===== config.mk =====
export PLATFORM = ihp-sg13g2
export DESIGN_NAME = avalon
export DESIGN_NICKNAME = d
export VERILOG_FILES = /design/src/rtl/avalon.sv
export SDC_FILE = /design/constraint.sdc
export NUM_CORES = 1
export LEC_CHECK = 0
export BUFFER_PORTS_ARGS = -buffer_cell sg13g2_buf_2
export CORE_MARGIN = 20
export CORE_UTILIZATION = 27
export CTS_BUF_LIST = sg13g2_buf_4 sg13g2_buf_8
export CTS_CLUSTER_DIAMETER = 150
export DETAILED_ROUTE_END_ITERATION = 16
export PLACE_DENSITY = 0.44
export SLEW_MARGIN = 40
export SYNTH_ARGS = -nofsm -noshare
export SYNTH_HDL_FRONTEND = slang
export SYNTH_SLANG_ARGS = --single-unit

===== constraint.sdc =====
create_clock -name clk -period 4.7 [get_ports clk]
set_input_delay 0.235 -clock clk [delete_from_list [all_inputs] [get_ports clk]]
set_output_delay 0.235 -clock clk [all_outputs]
set_load 0.02 [all_outputs]

===== src/rtl/avalon.sv =====
// Status timing adapter: buffers {data, error} beats from a non-stallable source in a first-word-fall-through FIFO.
// Latency: 1 cycle from an accepted in_valid to out_valid; outputs come from registered state only.
// Backpressure: out_ready stalls the head; when full with no pop, the beat is dropped, pulsed on overflow and counted.
module avalon #(
    parameter int DATA_W = 40,
    parameter int ERR_W  = 7,
    parameter int DEPTH  = 4,
    parameter int AW     = 2,
    parameter int CNT_W  = 16
) (
    input  logic              clk,
    input  logic              reset,
    input  logic              in_valid,
    input  logic [DATA_W-1:0] in_data,
    input  logic [ERR_W-1:0]  in_error,
    output logic              out_valid,
    output logic [DATA_W-1:0] out_data,
    output logic [ERR_W-1:0]  out_error,
    input  logic              out_ready,
    output logic [AW:0]       fill_level,
    output logic              overflow,
    output logic [CNT_W-1:0]  drop_count
);
    localparam int PW = DATA_W + ERR_W;

    logic [PW-1:0] mem [DEPTH];
    logic [AW-1:0] wp;
    logic [AW-1:0] rp;
    logic          full;
    logic          push;
    logic          pop;
    logic          drop;

    assign full      = (fill_level == (AW+1)'(DEPTH));
    assign out_valid = (fill_level != '0);
    assign pop       = out_valid & out_ready;
    // A full FIFO still accepts a beat when the head leaves on the same edge.
    assign push      = in_valid & (~full | pop);
    assign drop      = in_valid & ~push;

    assign {out_data, out_error} = mem[rp];

    always_ff @(posedge clk or posedge reset) begin
        if (reset) begin
            wp         <= '0;
            rp         <= '0;
            fill_level <= '0;
            overflow   <= 1'b0;
            drop_count <= '0;
            for (int i = 0; i < DEPTH; i++) begin
                mem[i] <= '0;
            end
        end else begin
            if (push) begin
                mem[wp] <= {in_data, in_error};
                wp      <= wp + 1'b1;
            end
            if (pop) begin
                rp <= rp + 1'b1;
            end
            case ({push, pop})
                2'b10:   fill_level <= fill_level + 1'b1;
                2'b01:   fill_level <= fill_level - 1'b1;
                default: fill_level <= fill_level;
            endcase
            overflow <= drop;
            if (drop && (drop_count != '1)) begin
                drop_count <= drop_count + 1'b1;
            end
        end
    end
endmodule


===== ihp-sg13g2_excerpts/config.mk =====
# Excerpt of ihp-sg13g2/config.mk
# The design's config.mk overrides what is set with ?=.
export DONT_USE_CELLS += \
sg13g2_lgcp_1 \
sg13g2_sighold \
sg13g2_slgcp_1 \
sg13g2_dfrbp_2
export IO_PLACER_V ?= Metal2
export IO_PLACER_H ?= Metal3
export MIN_ROUTING_LAYER    ?= Metal2
export MAX_ROUTING_LAYER    ?= Metal5

===== ihp-sg13g2_excerpts/tech.lef =====
# Excerpt of ihp-sg13g2/lef/sg13g2_tech.lef
LAYER Metal2
  TYPE ROUTING ;
  DIRECTION VERTICAL ;
  PITCH 0.48 ;
  WIDTH 0.20 ;
END Metal2
LAYER Metal3
  TYPE ROUTING ;
  DIRECTION HORIZONTAL ;
  PITCH 0.42 ;
  WIDTH 0.20 ;
END Metal3
LAYER Metal4
  TYPE ROUTING ;
  DIRECTION VERTICAL ;
  PITCH 0.48 ;
  WIDTH 0.20 ;
END Metal4
LAYER Metal5
  TYPE ROUTING ;
  DIRECTION HORIZONTAL ;
  PITCH 0.42 ;
  WIDTH 0.20 ;
END Metal5
# Excerpt of ihp-sg13g2/lef/sg13g2_stdcell.lef
SITE CoreSite
  CLASS CORE ;
  SIZE 0.48 BY 3.78 ;
END CoreSite

===== ihp-sg13g2_excerpts/setRC.tcl =====
# Excerpt of ihp-sg13g2/setRC.tcl
# kohm/um and pF/um, for estimates until the routed wires are extracted.
set_layer_rc -layer Metal2 -resistance 2.53519E-03 -capacitance 1.69121E-04
set_layer_rc -layer Metal3 -resistance 1.54329E-03 -capacitance 1.82832E-04
set_layer_rc -layer Metal4 -resistance 6.31424E-04 -capacitance 1.66454E-04
set_layer_rc -layer Metal5 -resistance 6.84051E-04 -capacitance 8.57431E-05
set_wire_rc -signal -resistance 2.07259E-03 -capacitance 1.73072E-04
set_wire_rc -clock -resistance 2.48603E-03 -capacitance 1.44812E-04

===== ihp-sg13g2_excerpts/cells.lib =====
/* An excerpt, not the whole library; the values are those that the flow read. Cells: for some kinds
   of gate, the type with the most total area after synthesis of run 1. It also covers part of the
   worst setup path after layout of run 1. Some of that path's arcs have their delay table, in full.
   Of an arc's conditions, only those that set its delay on the path are kept. Everything else is
   left out. */
/* ihp-sg13g2/lib/sg13g2_stdcell_typ_1p20V_25C.lib */
library (sg13g2_stdcell_typ_1p20V_25C) {
  delay_model : table_lookup;
  capacitive_load_unit (1,pf);
  leakage_power_unit : "1pW";
  time_unit : "1ns";
  voltage_unit : "1V";
  nom_temperature : 25;
  nom_voltage : 1.2;
  operating_conditions (sg13g2_stdcell_typ_1p20V_25C) {
    process : 1;
    temperature : 25;
    voltage : 1.2;
  }
  lu_table_template (TIMING_DELAY_7x7ds1) {
    variable_1 : input_net_transition;
    variable_2 : total_output_net_capacitance;
  }
  cell (sg13g2_buf_2) {
    area : 9.072;
    pin (X) {
      direction : "output";
      function : "A";
      max_capacitance : 0.6;
      timing () {
        related_pin : "A";
        timing_sense : positive_unate;
        timing_type : combinational;
        cell_fall (TIMING_DELAY_7x7ds1) {
          index_1 ("0.0186, 0.0966, 0.174, 0.3294, 0.6408, 1.263, 2.5074");
          index_2 ("0.001, 0.0468, 0.078, 0.1296, 0.216, 0.36, 0.6");
          values ( \
            "0.0610477, 0.122568, 0.157706, 0.215185, 0.311077, 0.470558, 0.736255", \
            "0.0973287, 0.160149, 0.195372, 0.252816, 0.348678, 0.508213, 0.773823", \
            "0.121182, 0.185907, 0.221283, 0.278717, 0.374545, 0.533945, 0.799671", \
            "0.154834, 0.224317, 0.259635, 0.317004, 0.4127, 0.572011, 0.837483", \
            "0.200369, 0.278554, 0.314848, 0.371552, 0.466412, 0.625818, 0.890958", \
            "0.25536, 0.348347, 0.386094, 0.442896, 0.537948, 0.696205, 0.961124", \
            "0.323575, 0.436744, 0.478766, 0.539276, 0.635419, 0.794093, 1.05872" \
          );
        }
      }
    }
    pin (A) {
      direction : "input";
      capacitance : 0.00261926;
    }
  }
  cell (sg13g2_dfrbpq_1) {
    area : 48.9888;
    cell_leakage_power : 510.516;
    pin (Q) {
      direction : "output";
      function : "IQ";
      max_capacitance : 0.3;
    }
    pin (CLK) {
      direction : "input";
      capacitance : 0.00276968;
    }
    pin (D) {
      direction : "input";
      capacitance : 0.00141962;
    }
    pin (RESET_B) {
      direction : "input";
      capacitance : 0.00508666;
    }
    ff (IQ,IQN) {
      clear : "RESET_B'";
      clocked_on : "CLK";
      next_state : "D";
    }
  }
  cell (sg13g2_mux2_1) {
    area : 18.144;
    cell_leakage_power : 246.339;
    pin (X) {
      direction : "output";
      function : "(!S*A0)+(S*A1)";
      max_capacitance : 0.3;
    }
    pin (A0) {
      direction : "input";
      capacitance : 0.00278055;
    }
    pin (A1) {
      direction : "input";
      capacitance : 0.00288461;
    }
    pin (S) {
      direction : "input";
      capacitance : 0.00505031;
    }
  }
  cell (sg13g2_mux4_1) {
    area : 38.1024;
    pin (X) {
      direction : "output";
      function : "(A0*(!S0*!S1))+(A1*(S0*!S1))+(A2*(!S0*S1))+(A3*(S0*S1))";
      max_capacitance : 0.3;
      timing () {
        related_pin : "S0";
        timing_sense : negative_unate;
        timing_type : combinational;
        when : "(A2 * !A3 * S1)";
        cell_fall (TIMING_DELAY_7x7ds1) {
          index_1 ("0.0186, 0.0966, 0.174, 0.3294, 0.6408, 1.263, 2.5074");
          index_2 ("0.001, 0.0234, 0.039, 0.0648, 0.108, 0.18, 0.3");
          values ( \
            "0.194835, 0.275779, 0.316005, 0.376246, 0.473544, 0.633285, 0.898353", \
            "0.234428, 0.315231, 0.355565, 0.416041, 0.513167, 0.672991, 0.938279", \
            "0.259685, 0.3404, 0.380296, 0.440952, 0.538142, 0.697789, 0.963171", \
            "0.296848, 0.377372, 0.417106, 0.477745, 0.574825, 0.734406, 0.999884", \
            "0.352369, 0.433161, 0.472763, 0.533236, 0.630368, 0.789764, 1.05485", \
            "0.432988, 0.514317, 0.554269, 0.61458, 0.711835, 0.871289, 1.13639", \
            "0.545097, 0.628162, 0.66899, 0.729649, 0.827378, 0.987331, 1.25271" \
          );
        }
      }
    }
    pin (A0) {
      direction : "input";
      capacitance : 0.0027824;
    }
    pin (A1) {
      direction : "input";
      capacitance : 0.00275974;
    }
    pin (A2) {
      direction : "input";
      capacitance : 0.00278105;
    }
    pin (A3) {
      direction : "input";
      capacitance : 0.00284281;
    }
    pin (S0) {
      direction : "input";
      capacitance : 0.00824878;
    }
    pin (S1) {
      direction : "input";
      capacitance : 0.00501805;
    }
  }
  cell (sg13g2_xnor2_1) {
    area : 14.5152;
    cell_leakage_power : 194.767;
    pin (Y) {
      direction : "output";
      function : "!(A^B)";
      max_capacitance : 0.3;
    }
    pin (A) {
      direction : "input";
      capacitance : 0.00562179;
    }
    pin (B) {
      direction : "input";
      capacitance : 0.00508831;
    }
  }
}

Word-level counts from Yosys, hierarchy flattened

Index checks and enable logic that the tools add are counted.

Bitwise logic cells: 8
Reductions and logical operators: 4
Order comparisons: 3
Multiplexer cells: 7
Equality and inequality tests: 4
$add $sub $neg: 5

Operators with widths:

| kind                                                       | number |
|---|---|
| bitwise mux 188 bit                                        | 1 |
| two-way mux 47 bit                                         | 3 |
| binary-select mux 47 bit (select 2 bit)                    | 1 |
| demux 47 bit (select 2 bit)                                | 1 |
| adder 16 x 1 -> 16 bit, second input constant              | 1 |
| != test 16 bit, second input constant                      | 1 |
| >= comparator 3 bit, second input constant                 | 2 |
| inverter 2 -> 3 bit                                        | 2 |
| case mux 3 bit (2 select lines)                            | 1 |
| adder 2 x 1 -> 2 bit, second input constant                | 2 |
| adder 3 x 1 -> 3 bit, second input constant                | 1 |
| AND 1 bit                                                  | 3 |
| equality test 3 bit, second input constant                 | 1 |
| less-than comparator 3 x 1 -> 1 bit, second input constant | 1 |
| nonzero test 3 bit                                         | 1 |
| subtractor 3 x 1 -> 3 bit, second input constant           | 1 |
| equality test 2 x 1 -> 1 bit, second input constant        | 1 |
| equality test 2 bit, second input constant                 | 1 |
| logical AND 1 bit                                          | 2 |
| inverter 1 bit                                             | 2 |
| nonzero test 2 bit                                         | 1 |
| OR 1 bit                                                   | 1 |

Output and inout port bits: 68
Bits in registers: 212
Input bits: 51
Logic and storage cells: 40

Depth between registers and ports, before layout

Gate-level depths: netlist of run 1.

Depth in word-level cells: 7
Gate-level depth with buffers: 9
Depth with buffers taken out: 5

Worst setup path after synthesis of run 1

Ideal clock, no wire load.

Path kind: register to output
Start: register rp[0]
End: output port out_data[32]
Cell stages (with the launch flop): 5
Arrival: 1137 ps
Path buffers: 3
Setup slack: 3328 ps
Required time: 4465 ps
Path through: dfrbpq_1 buf_1 buf_2 buf_1 mux4_1

Longest elaborated chain between the ends: 4

Ends and longest elaborated chain:

| element                                               | RTL line | source |
|---|---|---|
| from (decl)                                           | 28       | `logic [AW-1:0] rp;` |
| from (signal assigned)                                | 59       | `rp <= rp + 1'b1;` |
| inverter 2 -> 3 bit (implied by the code)             | 41       | `assign {out_data, out_error} = mem[rp];` |
| binary-select mux 47 bit (select 2 bit)               | 41       |  |
| two-way mux 47 bit (implied by the code) (2 in a row) | 41       |  |
| to (decl)                                             | 17       | `output logic [DATA_W-1:0] out_data,` |

Every way passes these cells. The select of a mux whose other input is x is not followed.

Worst setup path after layout of run 1

Start: register rp[0]
End: output port out_data[5]

The elaborated chain is that of the path after synthesis.

Use of the excerpt's cells after synthesis of run 1

Instances and area:

| cell                          | number | area (µm²) |
|---|---|---|
| dfrbpq_1                      | 212    | 10385.6 |
| mux2_1                        | 191    | 3465.5 |
| mux4_1                        | 47     | 1790.8 |
| xnor2_1                       | 11     | 159.7 |
| buf_2                         | 16     | 145.2 |
| types not in the excerpt (23) | 107    | 976.1 |
| total                         | 584    | 16922.9 |

Slew, load and delay along the final worst setup path of run 1

With extracted wires. A load is pins plus wire; the timer also models wire resistance, so a delay can differ from the table's value at that load.

Path kind: register to output
Clock arrival at the launching flip-flop: 0.2662 ns

Arc by arc:

| cell     | arc      | transitions  | wire delay to the input (ns) | input slew (ns) | fanout | output load (pF) | cell delay (ns) |
|---|---|---|---|---|---|---|---|
| dfrbpq_1 | CLK -> Q | rise -> rise | 0.0000                       | 0.0324          | 7      | 0.0712           | 0.3586 |
| buf_1    | A -> X   | rise -> rise | 0.0010                       | 0.2916          | 7      | 0.0747           | 0.3361 |
| buf_1    | A -> X   | rise -> rise | 0.0030                       | 0.3078          | 5      | 0.0431           | 0.2526 |
| buf_1    | A -> X   | rise -> rise | 0.0009                       | 0.1814          | 8      | 0.1112           | 0.4154 |
| mux4_1   | S0 -> X  | rise -> fall | 0.0021                       | 0.4538          | 1      | 0.0098           | 0.3506 |
| buf_2    | A -> X   | fall -> fall | 0.0002                       | 0.0658          | 1      | 0.0235           | 0.1133 |

Arrival: 2.1004 ns
Required time: 4.4650 ns
Setup slack: 2.3646 ns

==> impl_results.html, run 1 <==
<table>
<tr><th>Metric</th><th>Value</th></tr>
<tr><th colspan="2">Logic synthesis</th></tr>
<tr><td>Post-synthesis sequential element count</td><td>between 200 and 250</td></tr>
<tr><td>Post-Synthesis Cells</td><td>584</td></tr>
<tr><td>Synth Net Count</td><td>roughly 640</td></tr>
<tr><td>Number of warnings reported in the yosys synthesis log</td><td>1</td></tr>
<tr><td>Register area share after synthesis</td><td>about three fifths</td></tr>
<tr><td>Mapped cell area</td><td>16,900 um^2</td></tr>
<tr><td>Syn_area_per_cell</td><td>29.0 um^2</td></tr>
<tr><td>Count of distinct cell types in the synthesized netlist</td><td>28</td></tr>
<tr><th colspan="2">Clock network</th></tr>
<tr><td>CTS resizes</td><td>0</td></tr>
<tr><td>Skew-Pair Late Insertion Delay</td><td>0.27 ns</td></tr>
<tr><td>CTS tree</td><td>built</td></tr>
<tr><td>Number of levels the H-tree was split into</td><td>2</td></tr>
<tr><td>Deepest clock path buffer count</td><td>3</td></tr>
<tr><td>Setup bufs post-CTS</td><td>0</td></tr>
<tr><td>Num Clock Sinks</td><td>212</td></tr>
<tr><td>Root buffer selected by CTS</td><td>buf_8</td></tr>
<tr><td>Clock input transition at the sequential cells of the worst setup and hold paths</td><td>0.03 ns</td></tr>
<tr><td>Number of hold-repair buffers added at the cts stage</td><td>0</td></tr>
<tr><td>Total CTS buffers</td><td>32</td></tr>
<tr><th colspan="2">Run status</th></tr>
<tr><td>Run status</td><td>finished, final reports clean</td></tr>
<tr><th colspan="2">Detailed routing</th></tr>
<tr><td>WL Metal3</td><td>15.2 mm</td></tr>
<tr><td>Wire length per cell</td><td>42.1 um</td></tr>
<tr><td>Total Routed Length</td><td>32.8 mm</td></tr>
<tr><td>DRC errors left</td><td>0</td></tr>
<tr><td>Routed length on Metal4</td><td>41 um</td></tr>
<tr><td>Iteration count of the initial detailed-routing pass</td><td>4</td></tr>
<tr><td>Detail Route Antenna Nets</td><td>0</td></tr>
<tr><td>Metal2 routed wirelength after detailed routing</td><td>17.6 mm</td></tr>
<tr><td>Total number of vias</td><td>5,329</td></tr>
<tr><td>Detail-routed via count per cell</td><td>6.84</td></tr>
<tr><td>Starting DRT DRC Count</td><td>164</td></tr>
<tr><th colspan="2">Cells and area</th></tr>
<tr><td>Commonest cells after routing, fill and taps aside</td><td>dfrbpq_1 (212), mux2_1 (191), buf_2 (118), buf_1 (79), mux4_1 (47)</td></tr>
<tr><td>Post-route design area</td><td>around 19,000 um^2</td></tr>
<tr><td>Fraction of layout instances using a drive strength above 1</td><td>19.9%</td></tr>
<tr><td>Signed area change from the synthesized netlist to the final layout</td><td>12.4%</td></tr>
<tr><td>Most frequent standard cell in the layout excluding fill and tap cells</td><td>dfrbpq_1</td></tr>
<tr><td>Final nets</td><td>830</td></tr>
<tr><td>Fill count</td><td>3,874</td></tr>
<tr><td>Antenna Cells</td><td>0</td></tr>
<tr><th colspan="2">Setup path</th></tr>
<tr><td>Kind of critical path</td><td>reg2out</td></tr>
<tr><td>Data required time at the worst endpoint</td><td>4.47 ns</td></tr>
<tr><td>Top fanout value on the critical path</td><td>8</td></tr>
<tr><td>Worst Reg-to-Reg Cells</td><td>7</td></tr>
<tr><td>Sort of element at the end of the critical path</td><td>output port</td></tr>
<tr><td>Signal arrival time at the worst endpoint</td><td>~2.1 ns</td></tr>
<tr><td>Type of origin of the critical path</td><td>register</td></tr>
<tr><th colspan="2">Floorplanning</th></tr>
<tr><td>Die area</td><td>84,300 um^2</td></tr>
<tr><td>Row count</td><td>65</td></tr>
<tr><td>Horiz. Die Dim</td><td>290 um</td></tr>
<tr><td>Number of top-level pins</td><td>roughly 120</td></tr>
<tr><td>TAP cells</td><td>0</td></tr>
<tr><td>Total core area</td><td>61,400 um^2</td></tr>
<tr><td>Vert. Die Dim</td><td>between 200 and 300 um</td></tr>
<tr><td>Initial standard-cell utilization of the core</td><td>27.5%</td></tr>
<tr><th colspan="2">Placement</th></tr>
<tr><td>Area post-placement</td><td>18,200 um^2</td></tr>
<tr><td>HPWL after detailed placement</td><td>24.5 mm</td></tr>
<tr><td>Count of input and output buffers</td><td>118</td></tr>
<tr><td>Place WS</td><td>roughly 2.3 ns</td></tr>
<tr><td>Final RePlAce weighted congestion</td><td>0.501</td></tr>
<tr><th colspan="2">Global routing</th></tr>
<tr><td>Total congestion overflow</td><td>0</td></tr>
<tr><td>Via count of the first global-routing pass</td><td>6,250</td></tr>
<tr><td>First-pass GRT wire length</td><td>between 40 and 50 mm</td></tr>
<tr><td>Overall Global Routing Usage</td><td>5.08%</td></tr>
<tr><td>Antenna violations before repair</td><td>0</td></tr>
<tr><td>Pin count of the biggest net entering global routing</td><td>9</td></tr>
<tr><th colspan="2">Timing</th></tr>
<tr><td>Least-Margin Pin Slew</td><td>0.752 ns</td></tr>
<tr><td>Final hold violation count</td><td>0</td></tr>
<tr><td>RSZ-0062 raised after global routing</td><td>false</td></tr>
<tr><td>Worst setup margin</td><td>2.36 ns</td></tr>
<tr><td>Final count of negative-setup-slack endpoints</td><td>0</td></tr>
<tr><td>Min Hold Slack</td><td>between 0.15 and 0.2 ns</td></tr>
<tr><td>Post-layout minimum cycle time</td><td>2.34 ns</td></tr>
<tr><td>Tcrit/Tclk final</td><td>49.7%</td></tr>
<tr><td>Max-fanout violation count</td><td>0</td></tr>
<tr><td>Clock Skews</td><td>0.00487 ns</td></tr>
<tr><td>Setup TNS</td><td>0 ns</td></tr>
<tr><td>Max-slew headroom at the worst pin</td><td>70.0%</td></tr>
<tr><td>Count of pins over their slew limit</td><td>0</td></tr>
<tr><td>Fmax</td><td>428 MHz</td></tr>
<tr><th colspan="2">Run</th></tr>
<tr><td>Max capacitance violation total</td><td>0</td></tr>
<tr><th colspan="2">Hold path</th></tr>
<tr><td>Hold Path Cell Cnt</td><td>2</td></tr>
<tr><td>Worst min-delay path class</td><td>in2reg</td></tr>
<tr><th colspan="2">Pwr</th></tr>
<tr><td>Overall power consumption</td><td>7160 uW</td></tr>
<tr><td>Power per standard cell area</td><td>376 nW/um^2</td></tr>
<tr><td>Peak VDD IR</td><td>approximately 0.003 V</td></tr>
<tr><td>Reported leakage power</td><td>2.78 uW</td></tr>
</table>
==> stage by stage <==
stage / utilization, % / std cells
floorplan: - / 584
global placement: 29.7 / 745
detailed placement: 29.7 / 745
CTS: 31.0 / 779
global route: 31.0 / 779
finish: 31.0 / 779
==> worst max-delay path: stages, from the launching register on <==
cell,delay [ns]
dfrbpq_1,0.36
buf_1,0.34
buf_1,0.25
buf_1,0.42
mux4_1,0.35
buf_2,0.11
==> path summary, 6_finish.rpt <==
| check | from | slack [ns] | endpoint |
|---|---|---|---|
| max in group asynchronous | reset | 3.11 | drop_count[6] |
| setup reg to reg | fill_level[0] | 2.43 | mem[150] |
| hold reg to reg | drop_count[12] | 0.31 | drop_count[12] |
| min in group asynchronous | reset | 0.34 | mem[146] |
| setup / recovery | rp[0] | 2.36 | out_data[5] |
| hold / removal | in_data[9] | 0.18 | mem[63] |
==> power breakdown <==
group          total, uW  internal (uW)  switching, uW
clock network        969            520            447
registers           3930           3610            322
logic               2260           1300            961
total               7160           5420           1730
==> Yosys cell counts <==
| cell | n | area (um^2) |
|---|---|---|
| or2_1 | 4 | 36.3 |
| buf_8 | 2 | 47.2 |
| xnor2_1 | 11 | 160 |
| and4_1 | 1 | 14.5 |
| a21o_1 | 1 | 12.7 |
| nor2_1 | 9 | 65.3 |
| nand2b_1 | 4 | 36.3 |
| o21ai_1 | 3 | 27.2 |
| nor2b_1 | 3 | 27.2 |
| buf_1 | 16 | 116 |
| nor3_2 | 1 | 16.3 |
| mux4_1 | 47 | 1790 |
| buf_4 | 2 | 29.0 |
| a21oi_1 | 7 | 63.5 |
| and2_1 | 1 | 9.07 |
| nor4_2 | 1 | 21.8 |
| nor3_1 | 9 | 81.6 |
| nand4_1 | 4 | 43.5 |
| and3_1 | 2 | 25.4 |
| nand3_1 | 9 | 81.6 |
| buf_2 | 16 | 145 |
| mux2_1 | 191 | 3470 |
| dfrbpq_1 | 212 | 10400 |
| inv_1 | 6 | 32.7 |
| a221oi_1 | 1 | 14.5 |
| nand2_1 | 17 | 123 |
| xor2_1 | 3 | 43.5 |
| inv_2 | 1 | 7.26 |
==> routing by layer <==
| metal | share of wire (%) | global-route usage (%) | vias up |
|---|---|---|---|
| Metal5 | 0 | 0 | - |
| Metal1 | - | - | 2768 |
| Metal3 | 46 | 8.54 | 18 |
| Metal4 | 0.12 | 0 | 0 |
| Metal2 | 54 | 12.1 | 2543 |
==> flip-flops by register name, indices dropped and copies added (netlist names) <==
register / count
overflow: 1
rp: 2
wp: 2
drop_count: 16
mem: 188
fill_level: 3
==> area by class of cell <==
cell class / instances / area [um^2] / share of cell area [%]
inverters: 7 / 39.9 / 0.210
clock inverters: 1 / 10.9 / 0.0572
repair buffers: 197 / 1640 / 8.64
flip-flops and latches: 212 / 10400 / 54.6
clock buffers: 33 / 778 / 4.09
multi-input cells: 329 / 6160 / 32.4
==> logic make-up after synthesis <==
kind of cell | after synthesis | synth area share, %
and+or+nand+nor | 65 | 3.44
muxes | 238 | 31.1
buffers and inverters | 43 | 2.23
xor gates and xnor gates | 14 | 1.20
DFF | 212 | 61.4
AOI/OAI and AO/OA | 12 | 0.697
(Power assumes the default switching activity.)
==> run 2: changes to the inputs <==
- ABC_AREA: unset -> 1
- PLACE_DENSITY: 0.44 -> 0.45
- clock period: 4.7 -> 1.9 ns (I/O delays scaled with it)
==> run 2 against run 1 <==
Against the previous run:
- synthesized area is 3.7% higher
- register-to-register slack worse by 2.2 ns
- total power is 130% higher
- core utilization is 0.68 points higher
- sequential share of layout area is 2.9 points lower
- via count is 48% higher
- cell area is 5.6% higher
- cell count is 68% higher
- critical path depth is 2 higher
- global-route usage is 0.61 points higher
- critical path type unchanged
- critical endpoint is now out_data[17]
- largest cell class unchanged
- largest power group unchanged
==> impl_results.html, run 2 <==
<table>
<tr><th>Metric</th><th>Value</th></tr>
<tr><th colspan="2">Global routing</th></tr>
<tr><td>Pin count of the biggest net entering global routing</td><td>9</td></tr>
<tr><td>Total congestion overflow</td><td>0</td></tr>
<tr><td>Antenna violations before repair</td><td>0</td></tr>
<tr><td>First-pass GRT wire length</td><td>57.9 mm</td></tr>
<tr><td>Overall Global Routing Usage</td><td>5.69%</td></tr>
<tr><td>Via count of the first global-routing pass</td><td>8,376</td></tr>
<tr><th colspan="2">Placement</th></tr>
<tr><td>HPWL after detailed placement</td><td>29.6 mm</td></tr>
<tr><td>Final RePlAce weighted congestion</td><td>0.505</td></tr>
<tr><td>Count of input and output buffers</td><td>approximately 120</td></tr>
<tr><td>Place WS</td><td>0.260 ns</td></tr>
<tr><th colspan="2">Logic synthesis</th></tr>
<tr><td>Most common flop cell mapped by yosys</td><td>dfrbpq_1</td></tr>
<tr><td>Post-Synthesis Cells</td><td>1,075</td></tr>
<tr><td>Count of distinct cell types in the synthesized netlist</td><td>20</td></tr>
<tr><td>Register area share after synthesis</td><td>between 50% and 60%</td></tr>
<tr><td>Synth Net Count</td><td>1,126</td></tr>
<tr><td>Fraction of post-synthesis cell area in the top cell type by area</td><td>between 50% and 60%</td></tr>
<tr><td>Number of warnings reported in the yosys synthesis log</td><td>1</td></tr>
<tr><td>Most common cell in the synthesized netlist</td><td>nand2_1</td></tr>
<tr><td>Area leader, netlist</td><td>dfrbpq_1</td></tr>
<tr><td>Mapped cell area</td><td>17,600 um^2</td></tr>
<tr><td>Syn_area_per_cell</td><td>~16 um^2</td></tr>
<tr><td>Post-synth top cells</td><td>nand2_1 (297), dfrbpq_1 (212), o21ai_1 (194), a21oi_1 (98), buf_1 (77)</td></tr>
<tr><td>Post-synthesis sequential element count</td><td>212</td></tr>
<tr><td>Area contributors post-synth</td><td>dfrbpq_1 (59%), nand2_1 (12%), o21ai_1 (10%)</td></tr>
<tr><th colspan="2">Detailed routing</th></tr>
<tr><td>Wire length per cell</td><td>29.1 um</td></tr>
<tr><td>DRC errors left</td><td>0</td></tr>
<tr><td>Total number of vias</td><td>between 7,000 and 8,000</td></tr>
<tr><td>Detail-routed via count per cell</td><td>6.00</td></tr>
<tr><td>Iteration count of the initial detailed-routing pass</td><td>4</td></tr>
<tr><td>Detail Route Antenna Nets</td><td>0</td></tr>
<tr><td>Total Routed Length</td><td>38.1 mm</td></tr>
<tr><td>Starting DRT DRC Count</td><td>322</td></tr>
<tr><th colspan="2">Setup path</th></tr>
<tr><td>Data required time at the worst endpoint</td><td>1.80 ns</td></tr>
<tr><td>Type of origin of the critical path</td><td>register</td></tr>
<tr><td>Signal arrival time at the worst endpoint</td><td>1.58 ns</td></tr>
<tr><td>Sort of element at the end of the critical path</td><td>output port</td></tr>
<tr><td>Stage delay of the slowest cell on the critical path</td><td>0.23 ns</td></tr>
<tr><td>Top fanout value on the critical path</td><td>8</td></tr>
<tr><td>Kind of critical path</td><td>reg2out</td></tr>
<tr><td>Worst Reg-to-Reg Cells</td><td>11</td></tr>
<tr><td>Crit-path slowest cell</td><td>dfrbpq_1</td></tr>
<tr><td>Worst flop-to-flop path startpoint</td><td>drop_count[0]</td></tr>
<tr><td>R2R setup slack</td><td>approximately 0.26 ns</td></tr>
<tr><td>Crit-path cells</td><td>inv_1 -&gt; buf_2 -&gt; buf_1 -&gt; buf_1 -&gt; nand2_1 -&gt; a22oi_1 -&gt; buf_2</td></tr>
<tr><td>Worst R2R End</td><td>drop_count[1]</td></tr>
<tr><th colspan="2">Floorplanning</th></tr>
<tr><td>Die area</td><td>87,000 um^2</td></tr>
<tr><td>Horiz. Die Dim</td><td>295 um</td></tr>
<tr><td>Total core area</td><td>63,500 um^2</td></tr>
<tr><td>Number of top-level pins</td><td>119</td></tr>
<tr><td>TAP cells</td><td>0</td></tr>
<tr><td>Initial standard-cell utilization of the core</td><td>27.7%</td></tr>
<tr><td>Vert. Die Dim</td><td>a little under 300 um</td></tr>
<tr><td>Row count</td><td>66</td></tr>
<tr><th colspan="2">Timing</th></tr>
<tr><td>Min Hold Slack</td><td>0.0698 ns</td></tr>
<tr><td>Post-layout minimum cycle time</td><td>1.67 ns</td></tr>
<tr><td>RSZ-0062 raised after global routing</td><td>false</td></tr>
<tr><td>Tcrit/Tclk final</td><td>around nine tenths</td></tr>
<tr><td>Worst setup margin</td><td>0.227 ns</td></tr>
<tr><td>Max-fanout violation count</td><td>0</td></tr>
<tr><td>Count of pins over their slew limit</td><td>0</td></tr>
<tr><td>Fmax</td><td>598 MHz</td></tr>
<tr><td>Setup TNS</td><td>0 ns</td></tr>
<tr><td>Final count of negative-setup-slack endpoints</td><td>0</td></tr>
<tr><td>Final hold violation count</td><td>0</td></tr>
<tr><td>Clock Skews</td><td>0.0114 ns</td></tr>
<tr><td>Least-Margin Pin Slew</td><td>0.241 ns</td></tr>
<tr><td>Max-slew headroom at the worst pin</td><td>between 90 and 100%</td></tr>
<tr><th colspan="2">Clock network</th></tr>
<tr><td>Clock input transition at the sequential cells of the worst setup and hold paths</td><td>0.03 ns</td></tr>
<tr><td>Number of levels the H-tree was split into</td><td>2</td></tr>
<tr><td>Total CTS buffers</td><td>32</td></tr>
<tr><td>Deepest clock path buffer count</td><td>3</td></tr>
<tr><td>Number of hold-repair buffers added at the cts stage</td><td>0</td></tr>
<tr><td>Skew-Pair Late Insertion Delay</td><td>0.27 ns</td></tr>
<tr><td>CTS resizes</td><td>0</td></tr>
<tr><td>CTS tree</td><td>built</td></tr>
<tr><td>Root buffer selected by CTS</td><td>buf_8</td></tr>
<tr><td>Num Clock Sinks</td><td>roughly 210</td></tr>
<tr><td>Setup bufs post-CTS</td><td>0</td></tr>
<tr><th colspan="2">Hold path</th></tr>
<tr><td>End point of the most critical hold path</td><td>mem[69]</td></tr>
<tr><td>Hold Path Cell Cnt</td><td>3</td></tr>
<tr><td>Worst min-delay path class</td><td>in2reg</td></tr>
<tr><td>HP Start</td><td>in_data[15]</td></tr>
<tr><th colspan="2">Pwr</th></tr>
<tr><td>Reg power frac</td><td>55.9%</td></tr>
<tr><td>Peak VDD IR</td><td>0.0222 V</td></tr>
<tr><td>Power per standard cell area</td><td>828 nW/um^2</td></tr>
<tr><td>Reported leakage power</td><td>2.79 uW</td></tr>
<tr><td>Overall power consumption</td><td>around 17,000 uW</td></tr>
<tr><td>Clock network fraction of design power</td><td>between 10% and 20%</td></tr>
<tr><td>Logic pwr share</td><td>29.6%</td></tr>
<tr><td>Switching Fraction</td><td>29.5%</td></tr>
<tr><td>Switch Pwr</td><td>4910 uW</td></tr>
<tr><td>Cell-internal power</td><td>11,700 uW</td></tr>
<tr><th colspan="2">Cells and area</th></tr>
<tr><td>Registers with the most flip-flops</td><td>mem (188), drop_count (16), fill_level (3)</td></tr>
<tr><td>Most frequent standard cell in the layout excluding fill and tap cells</td><td>nand2_1</td></tr>
<tr><td>Number of flip-flops in the largest register</td><td>around 190</td></tr>
<tr><td>Fill count</td><td>~4,300</td></tr>
<tr><td>Fraction of layout instances using a drive strength above 1</td><td>between 10% and 20%</td></tr>
<tr><td>Most flops, register</td><td>mem</td></tr>
<tr><td>Commonest cells after routing, fill and taps aside</td><td>nand2_1 (297), dfrbpq_1 (212), o21ai_1 (194), buf_1 (150), buf_2 (130)</td></tr>
<tr><td>Signed area change from the synthesized netlist to the final layout</td><td>14.4%</td></tr>
<tr><td>Antenna Cells</td><td>0</td></tr>
<tr><td>Final nets</td><td>1,363</td></tr>
<tr><th colspan="2">Run</th></tr>
<tr><td>Max capacitance violation total</td><td>0</td></tr>
<tr><th colspan="2">Run status</th></tr>
<tr><td>Run status</td><td>finished, final reports clean</td></tr>
</table>
[run 2: cell count changes after synthesis, sizes merged, moves of 4 or more]
cell	before	now
mux4	47	0
inv	7	65
mux2	191	0
nor3	10	4
a21oi	7	98
or2	4	0
buf	36	82
nand2	17	319
o21ai	3	194
nand3	9	22
a22oi	0	47
[run 2: final cells by class]
type	instances	area, um^2	area share (%)
Inverter	65	359	1.79
Timing Repair Buffer	285	2370	11.8
Clock inverter	1	10.9	0.0542
Clock buffer	33	778	3.88
Sequential cell	212	10400	51.7
Multi-Input combinational cell	716	6170	30.7
[run 2: through the flow]
stage          utilization [%]  cell area (um^2)  instances
2_1_floorplan                -             17600       1075
3_3_place_gp              30.4             19300       1278
3_5_place_dp              30.4             19300       1278
4_1_cts                   31.6             20100       1312
5_1_grt                   31.6             20100       1312
6_report                  31.6             20100       1312
[run 2: cells by family after synthesis]
family / Yosys count / share of synthesized area, %
AND/OR/NAND/NOR: 363 / 16.0
XOR/XNOR: 14 / 1.16
buffers and inverters: 147 / 5.67
AO/OA/AOI/OAI: 339 / 18.0
flip-flops: 212 / 59.2
[run 2: metal layers]
layer / GRT usage, % / vias to the layer above / routed length [um]
Metal1: - / 4225 / -
Metal2: 13.6 / 3613 / 20300
Metal3: 9.58 / 34 / 17500
Metal4: 0 / 0 / 283
Metal5: 0 / - / 0
[run 2: worst max-delay path by stage]
stage                  start             to  slack (ns)  cells past startpoint
2_1_floorplan  drop_count[0]  drop_count[4]        0.20                     13
3_3_place_gp   drop_count[0]  drop_count[3]        0.33                     11
3_5_place_dp   drop_count[0]  drop_count[4]        0.26                     11
4_1_cts                rp[0]   out_data[17]        0.18                      7
5_1_grt                rp[0]   out_data[17]        0.03                      7
6_report               rp[0]   out_data[17]        0.23                      7
[run 2: power by group through the flow]
stage / combinational [uW] / clock, uW / sequential (uW)
2_1_floorplan: 3080 / 0 / 9200
3_3_place_gp: 5050 / 0 / 9350
3_5_place_dp: 5060 / 0 / 9370
4_1_cts: 5080 / 2490 / 9310
5_1_grt: 5640 / 2640 / 9430
6_report: 4920 / 2410 / 9300
[run 2: critical path, delay by kind of cell (launching register included)]
kind	cells	cell delay [ns]
buffers and inverters	5	0.90
flip-flops	1	0.23
AO/OA/AOI/OAI	1	0.10
AND/OR/NAND/NOR	1	0.07
==> run 3: changes to the inputs <==
- MAX_ROUTING_LAYER: unset -> Metal4
==> run 3 against run 2 <==
Against the previous run:
- global-route usage up 2.2 points
- critical path depth unchanged
- via count rose by 0.46%
- setup slack improved by 0.016 ns
- clock skew hardly changed
- non-clock buffer count stayed put
- sequential power about the same
- critical endpoint unchanged
- critical path type unchanged
- wire length about the same
- first-iteration DRC count decreased by 17%
==> impl_results.html, run 3 (synthesis results as in run 2) <==
<table>
<tr><th>Metric</th><th>Value</th></tr>
<tr><th colspan="2">Floorplanning</th></tr>
<tr><td>Total core area</td><td>between 60,000 and 70,000 um^2</td></tr>
<tr><td>Number of top-level pins</td><td>119</td></tr>
<tr><td>Initial standard-cell utilization of the core</td><td>27.7%</td></tr>
<tr><td>Horiz. Die Dim</td><td>295 um</td></tr>
<tr><td>TAP cells</td><td>0</td></tr>
<tr><td>Vert. Die Dim</td><td>295 um</td></tr>
<tr><td>Row count</td><td>66</td></tr>
<tr><td>Die area</td><td>87,000 um^2</td></tr>
<tr><th colspan="2">Detailed routing</th></tr>
<tr><td>Wire length per cell</td><td>29.1 um</td></tr>
<tr><td>Starting DRT DRC Count</td><td>266</td></tr>
<tr><td>Total number of vias</td><td>7,908</td></tr>
<tr><td>Iteration count of the initial detailed-routing pass</td><td>4</td></tr>
<tr><td>DRC errors left</td><td>0</td></tr>
<tr><td>Detail-routed via count per cell</td><td>6.03</td></tr>
<tr><td>Detail Route Antenna Nets</td><td>0</td></tr>
<tr><td>Total Routed Length</td><td>38.2 mm</td></tr>
<tr><th colspan="2">Cells and area</th></tr>
<tr><td>Post-route design area</td><td>20,100 um^2</td></tr>
<tr><td>Final nets</td><td>1,363</td></tr>
<tr><td>Most frequent standard cell in the layout excluding fill and tap cells</td><td>nand2_1</td></tr>
<tr><td>Fraction of layout instances using a drive strength above 1</td><td>14.9%</td></tr>
<tr><td>Util after Layout</td><td>between 30% and 40%</td></tr>
<tr><td>Registers with the most flip-flops</td><td>mem (188), drop_count (16), fill_level (3)</td></tr>
<tr><td>Most flops, register</td><td>mem</td></tr>
<tr><td>Number of flip-flops in the largest register</td><td>approximately 190</td></tr>
<tr><td>Signed area change from the synthesized netlist to the final layout</td><td>14.4%</td></tr>
<tr><td>Antenna Cells</td><td>0</td></tr>
<tr><td>Commonest cells after routing, fill and taps aside</td><td>nand2_1 (297), dfrbpq_1 (212), o21ai_1 (194), buf_1 (150), buf_2 (130)</td></tr>
<tr><th colspan="2">Setup path</th></tr>
<tr><td>Kind of critical path</td><td>reg2out</td></tr>
<tr><td>Type of origin of the critical path</td><td>register</td></tr>
<tr><td>Data required time at the worst endpoint</td><td>1.80 ns</td></tr>
<tr><td>Sort of element at the end of the critical path</td><td>output port</td></tr>
<tr><td>Top fanout value on the critical path</td><td>8</td></tr>
<tr><td>Signal arrival time at the worst endpoint</td><td>1.56 ns</td></tr>
<tr><th colspan="2">Placement</th></tr>
<tr><td>Count of input and output buffers</td><td>118</td></tr>
<tr><td>Area post-placement</td><td>between 15,000 and 20,000 um^2</td></tr>
<tr><td>Final RePlAce weighted congestion</td><td>0.625</td></tr>
<tr><td>HPWL after detailed placement</td><td>roughly 30 mm</td></tr>
<tr><th colspan="2">Run status</th></tr>
<tr><td>Run status</td><td>finished, final reports clean</td></tr>
<tr><th colspan="2">Clock network</th></tr>
<tr><td>Skew-Pair Late Insertion Delay</td><td>0.27 ns</td></tr>
<tr><td>Number of levels the H-tree was split into</td><td>2</td></tr>
<tr><td>CTS resizes</td><td>0</td></tr>
<tr><td>Number of hold-repair buffers added at the cts stage</td><td>0</td></tr>
<tr><td>CTS tree</td><td>built</td></tr>
<tr><td>Deepest clock path buffer count</td><td>3</td></tr>
<tr><td>Total CTS buffers</td><td>32</td></tr>
<tr><td>Setup bufs post-CTS</td><td>0</td></tr>
<tr><td>Clock input transition at the sequential cells of the worst setup and hold paths</td><td>0.03 ns</td></tr>
<tr><td>Root buffer selected by CTS</td><td>buf_8</td></tr>
<tr><td>Num Clock Sinks</td><td>212</td></tr>
<tr><th colspan="2">Timing</th></tr>
<tr><td>Fmax</td><td>604 MHz</td></tr>
<tr><td>Final count of negative-setup-slack endpoints</td><td>0</td></tr>
<tr><td>Clock Skews</td><td>~0.011 ns</td></tr>
<tr><td>Count of pins over their slew limit</td><td>0</td></tr>
<tr><td>Max-fanout violation count</td><td>0</td></tr>
<tr><td>Final hold violation count</td><td>0</td></tr>
<tr><td>Min Hold Slack</td><td>0.0665 ns</td></tr>
<tr><td>Tcrit/Tclk final</td><td>87.2%</td></tr>
<tr><td>RSZ-0062 raised after global routing</td><td>false</td></tr>
<tr><td>Setup TNS</td><td>0 ns</td></tr>
<tr><td>Max-slew headroom at the worst pin</td><td>90.4%</td></tr>
<tr><td>Post-layout minimum cycle time</td><td>approximately 1.7 ns</td></tr>
<tr><td>Least-Margin Pin Slew</td><td>0.240 ns</td></tr>
<tr><th colspan="2">Pwr</th></tr>
<tr><td>Reported leakage power</td><td>2.79 uW</td></tr>
<tr><td>Peak VDD IR</td><td>roughly 0.022 V</td></tr>
<tr><td>Power per standard cell area</td><td>just over 800 nW/um^2</td></tr>
<tr><th colspan="2">Global routing</th></tr>
<tr><td>Via count of the first global-routing pass</td><td>8,428</td></tr>
<tr><td>Antenna violations before repair</td><td>0</td></tr>
<tr><td>Most used routing layer</td><td>Metal2</td></tr>
<tr><td>Metal4 routing resource usage after global routing</td><td>0%</td></tr>
<tr><td>Total congestion overflow</td><td>0</td></tr>
<tr><td>Overall Global Routing Usage</td><td>under 10%</td></tr>
<tr><td>Pin count of the biggest net entering global routing</td><td>9</td></tr>
<tr><td>First-pass GRT wire length</td><td>a little under 60 mm</td></tr>
<tr><td>GR Util Metal2</td><td>between 10% and 20%</td></tr>
<tr><td>Metal3 Resource Use GR</td><td>under 10%</td></tr>
<tr><th colspan="2">Hold path</th></tr>
<tr><td>Worst min-delay path class</td><td>in2reg</td></tr>
<tr><th colspan="2">Run</th></tr>
<tr><td>Max capacitance violation total</td><td>0</td></tr>
</table>
[run 3: cell counts in the layout (fill, tap and decap cells not counted)]
No cell type changed its count.
[run 3: report_power, final]
part           switching [uW]  internal [uW]
registers                 640           8660
clock network            1130           1290
logic                    3140           1780
total                    4910          11700
[run 3: area by class of cell]
| cell class | count | area, um^2 |
|---|---|---|
| Sequential cell | 212 | 10400 |
| Multi-Input combinational cell | 716 | 6170 |
| Clock inverter | 1 | 10.9 |
| Clock buffer | 33 | 778 |
| Timing Repair Buffer | 285 | 2370 |
| Fill cell | 4284 | 43400 |
| Inverter | 65 | 359 |
[run 3: worst max-delay path, cell delays in order (launching register included)]
cell      delay [ns]
dfrbpq_1        0.24
inv_1           0.17
buf_2           0.20
buf_1           0.20
buf_1           0.19
nand2_1         0.07
a22oi_1         0.10
buf_2           0.12
[run 3: path summary, 6_finish.rpt]
| path | from | endpoint | slack, ns | depth (start not counted) |
|---|---|---|---|---|
| max | rp[0] | out_data[17] | 0.24 | 7 |
| min | in_data[28] | mem[129] | 0.07 | 3 |
| max reg2reg | drop_count[0] | drop_count[1] | 0.27 | 11 |
| min reg2reg | mem[122] | mem[122] | 0.29 | 2 |
| max in group asynchronous | reset | mem[82] | 1.16 | 5 |
| min in group asynchronous | reset | mem[96] | 0.17 | 3 |
[run 3: layer usage]
| layer | vias up | wire length, um |
|---|---|---|
| Metal1 | 4223 | - |
| Metal2 | 3644 | 20500 |
| Metal3 | 41 | 17500 |
| Metal4 | 0 | 170 |
| Metal5 | - | 0 |
[run 3: metrics by stage]
stage | cells | worst slack, ns | power, uW
global placement | 1278 | 0.325 | 14400
CTS | 1312 | 0.176 | 16900
global route | 1312 | 0.0284 | 17700
detailed placement | 1278 | 0.260 | 14400
finish | 1312 | 0.243 | 16600
floorplan | 1075 | 0.200 | 12300
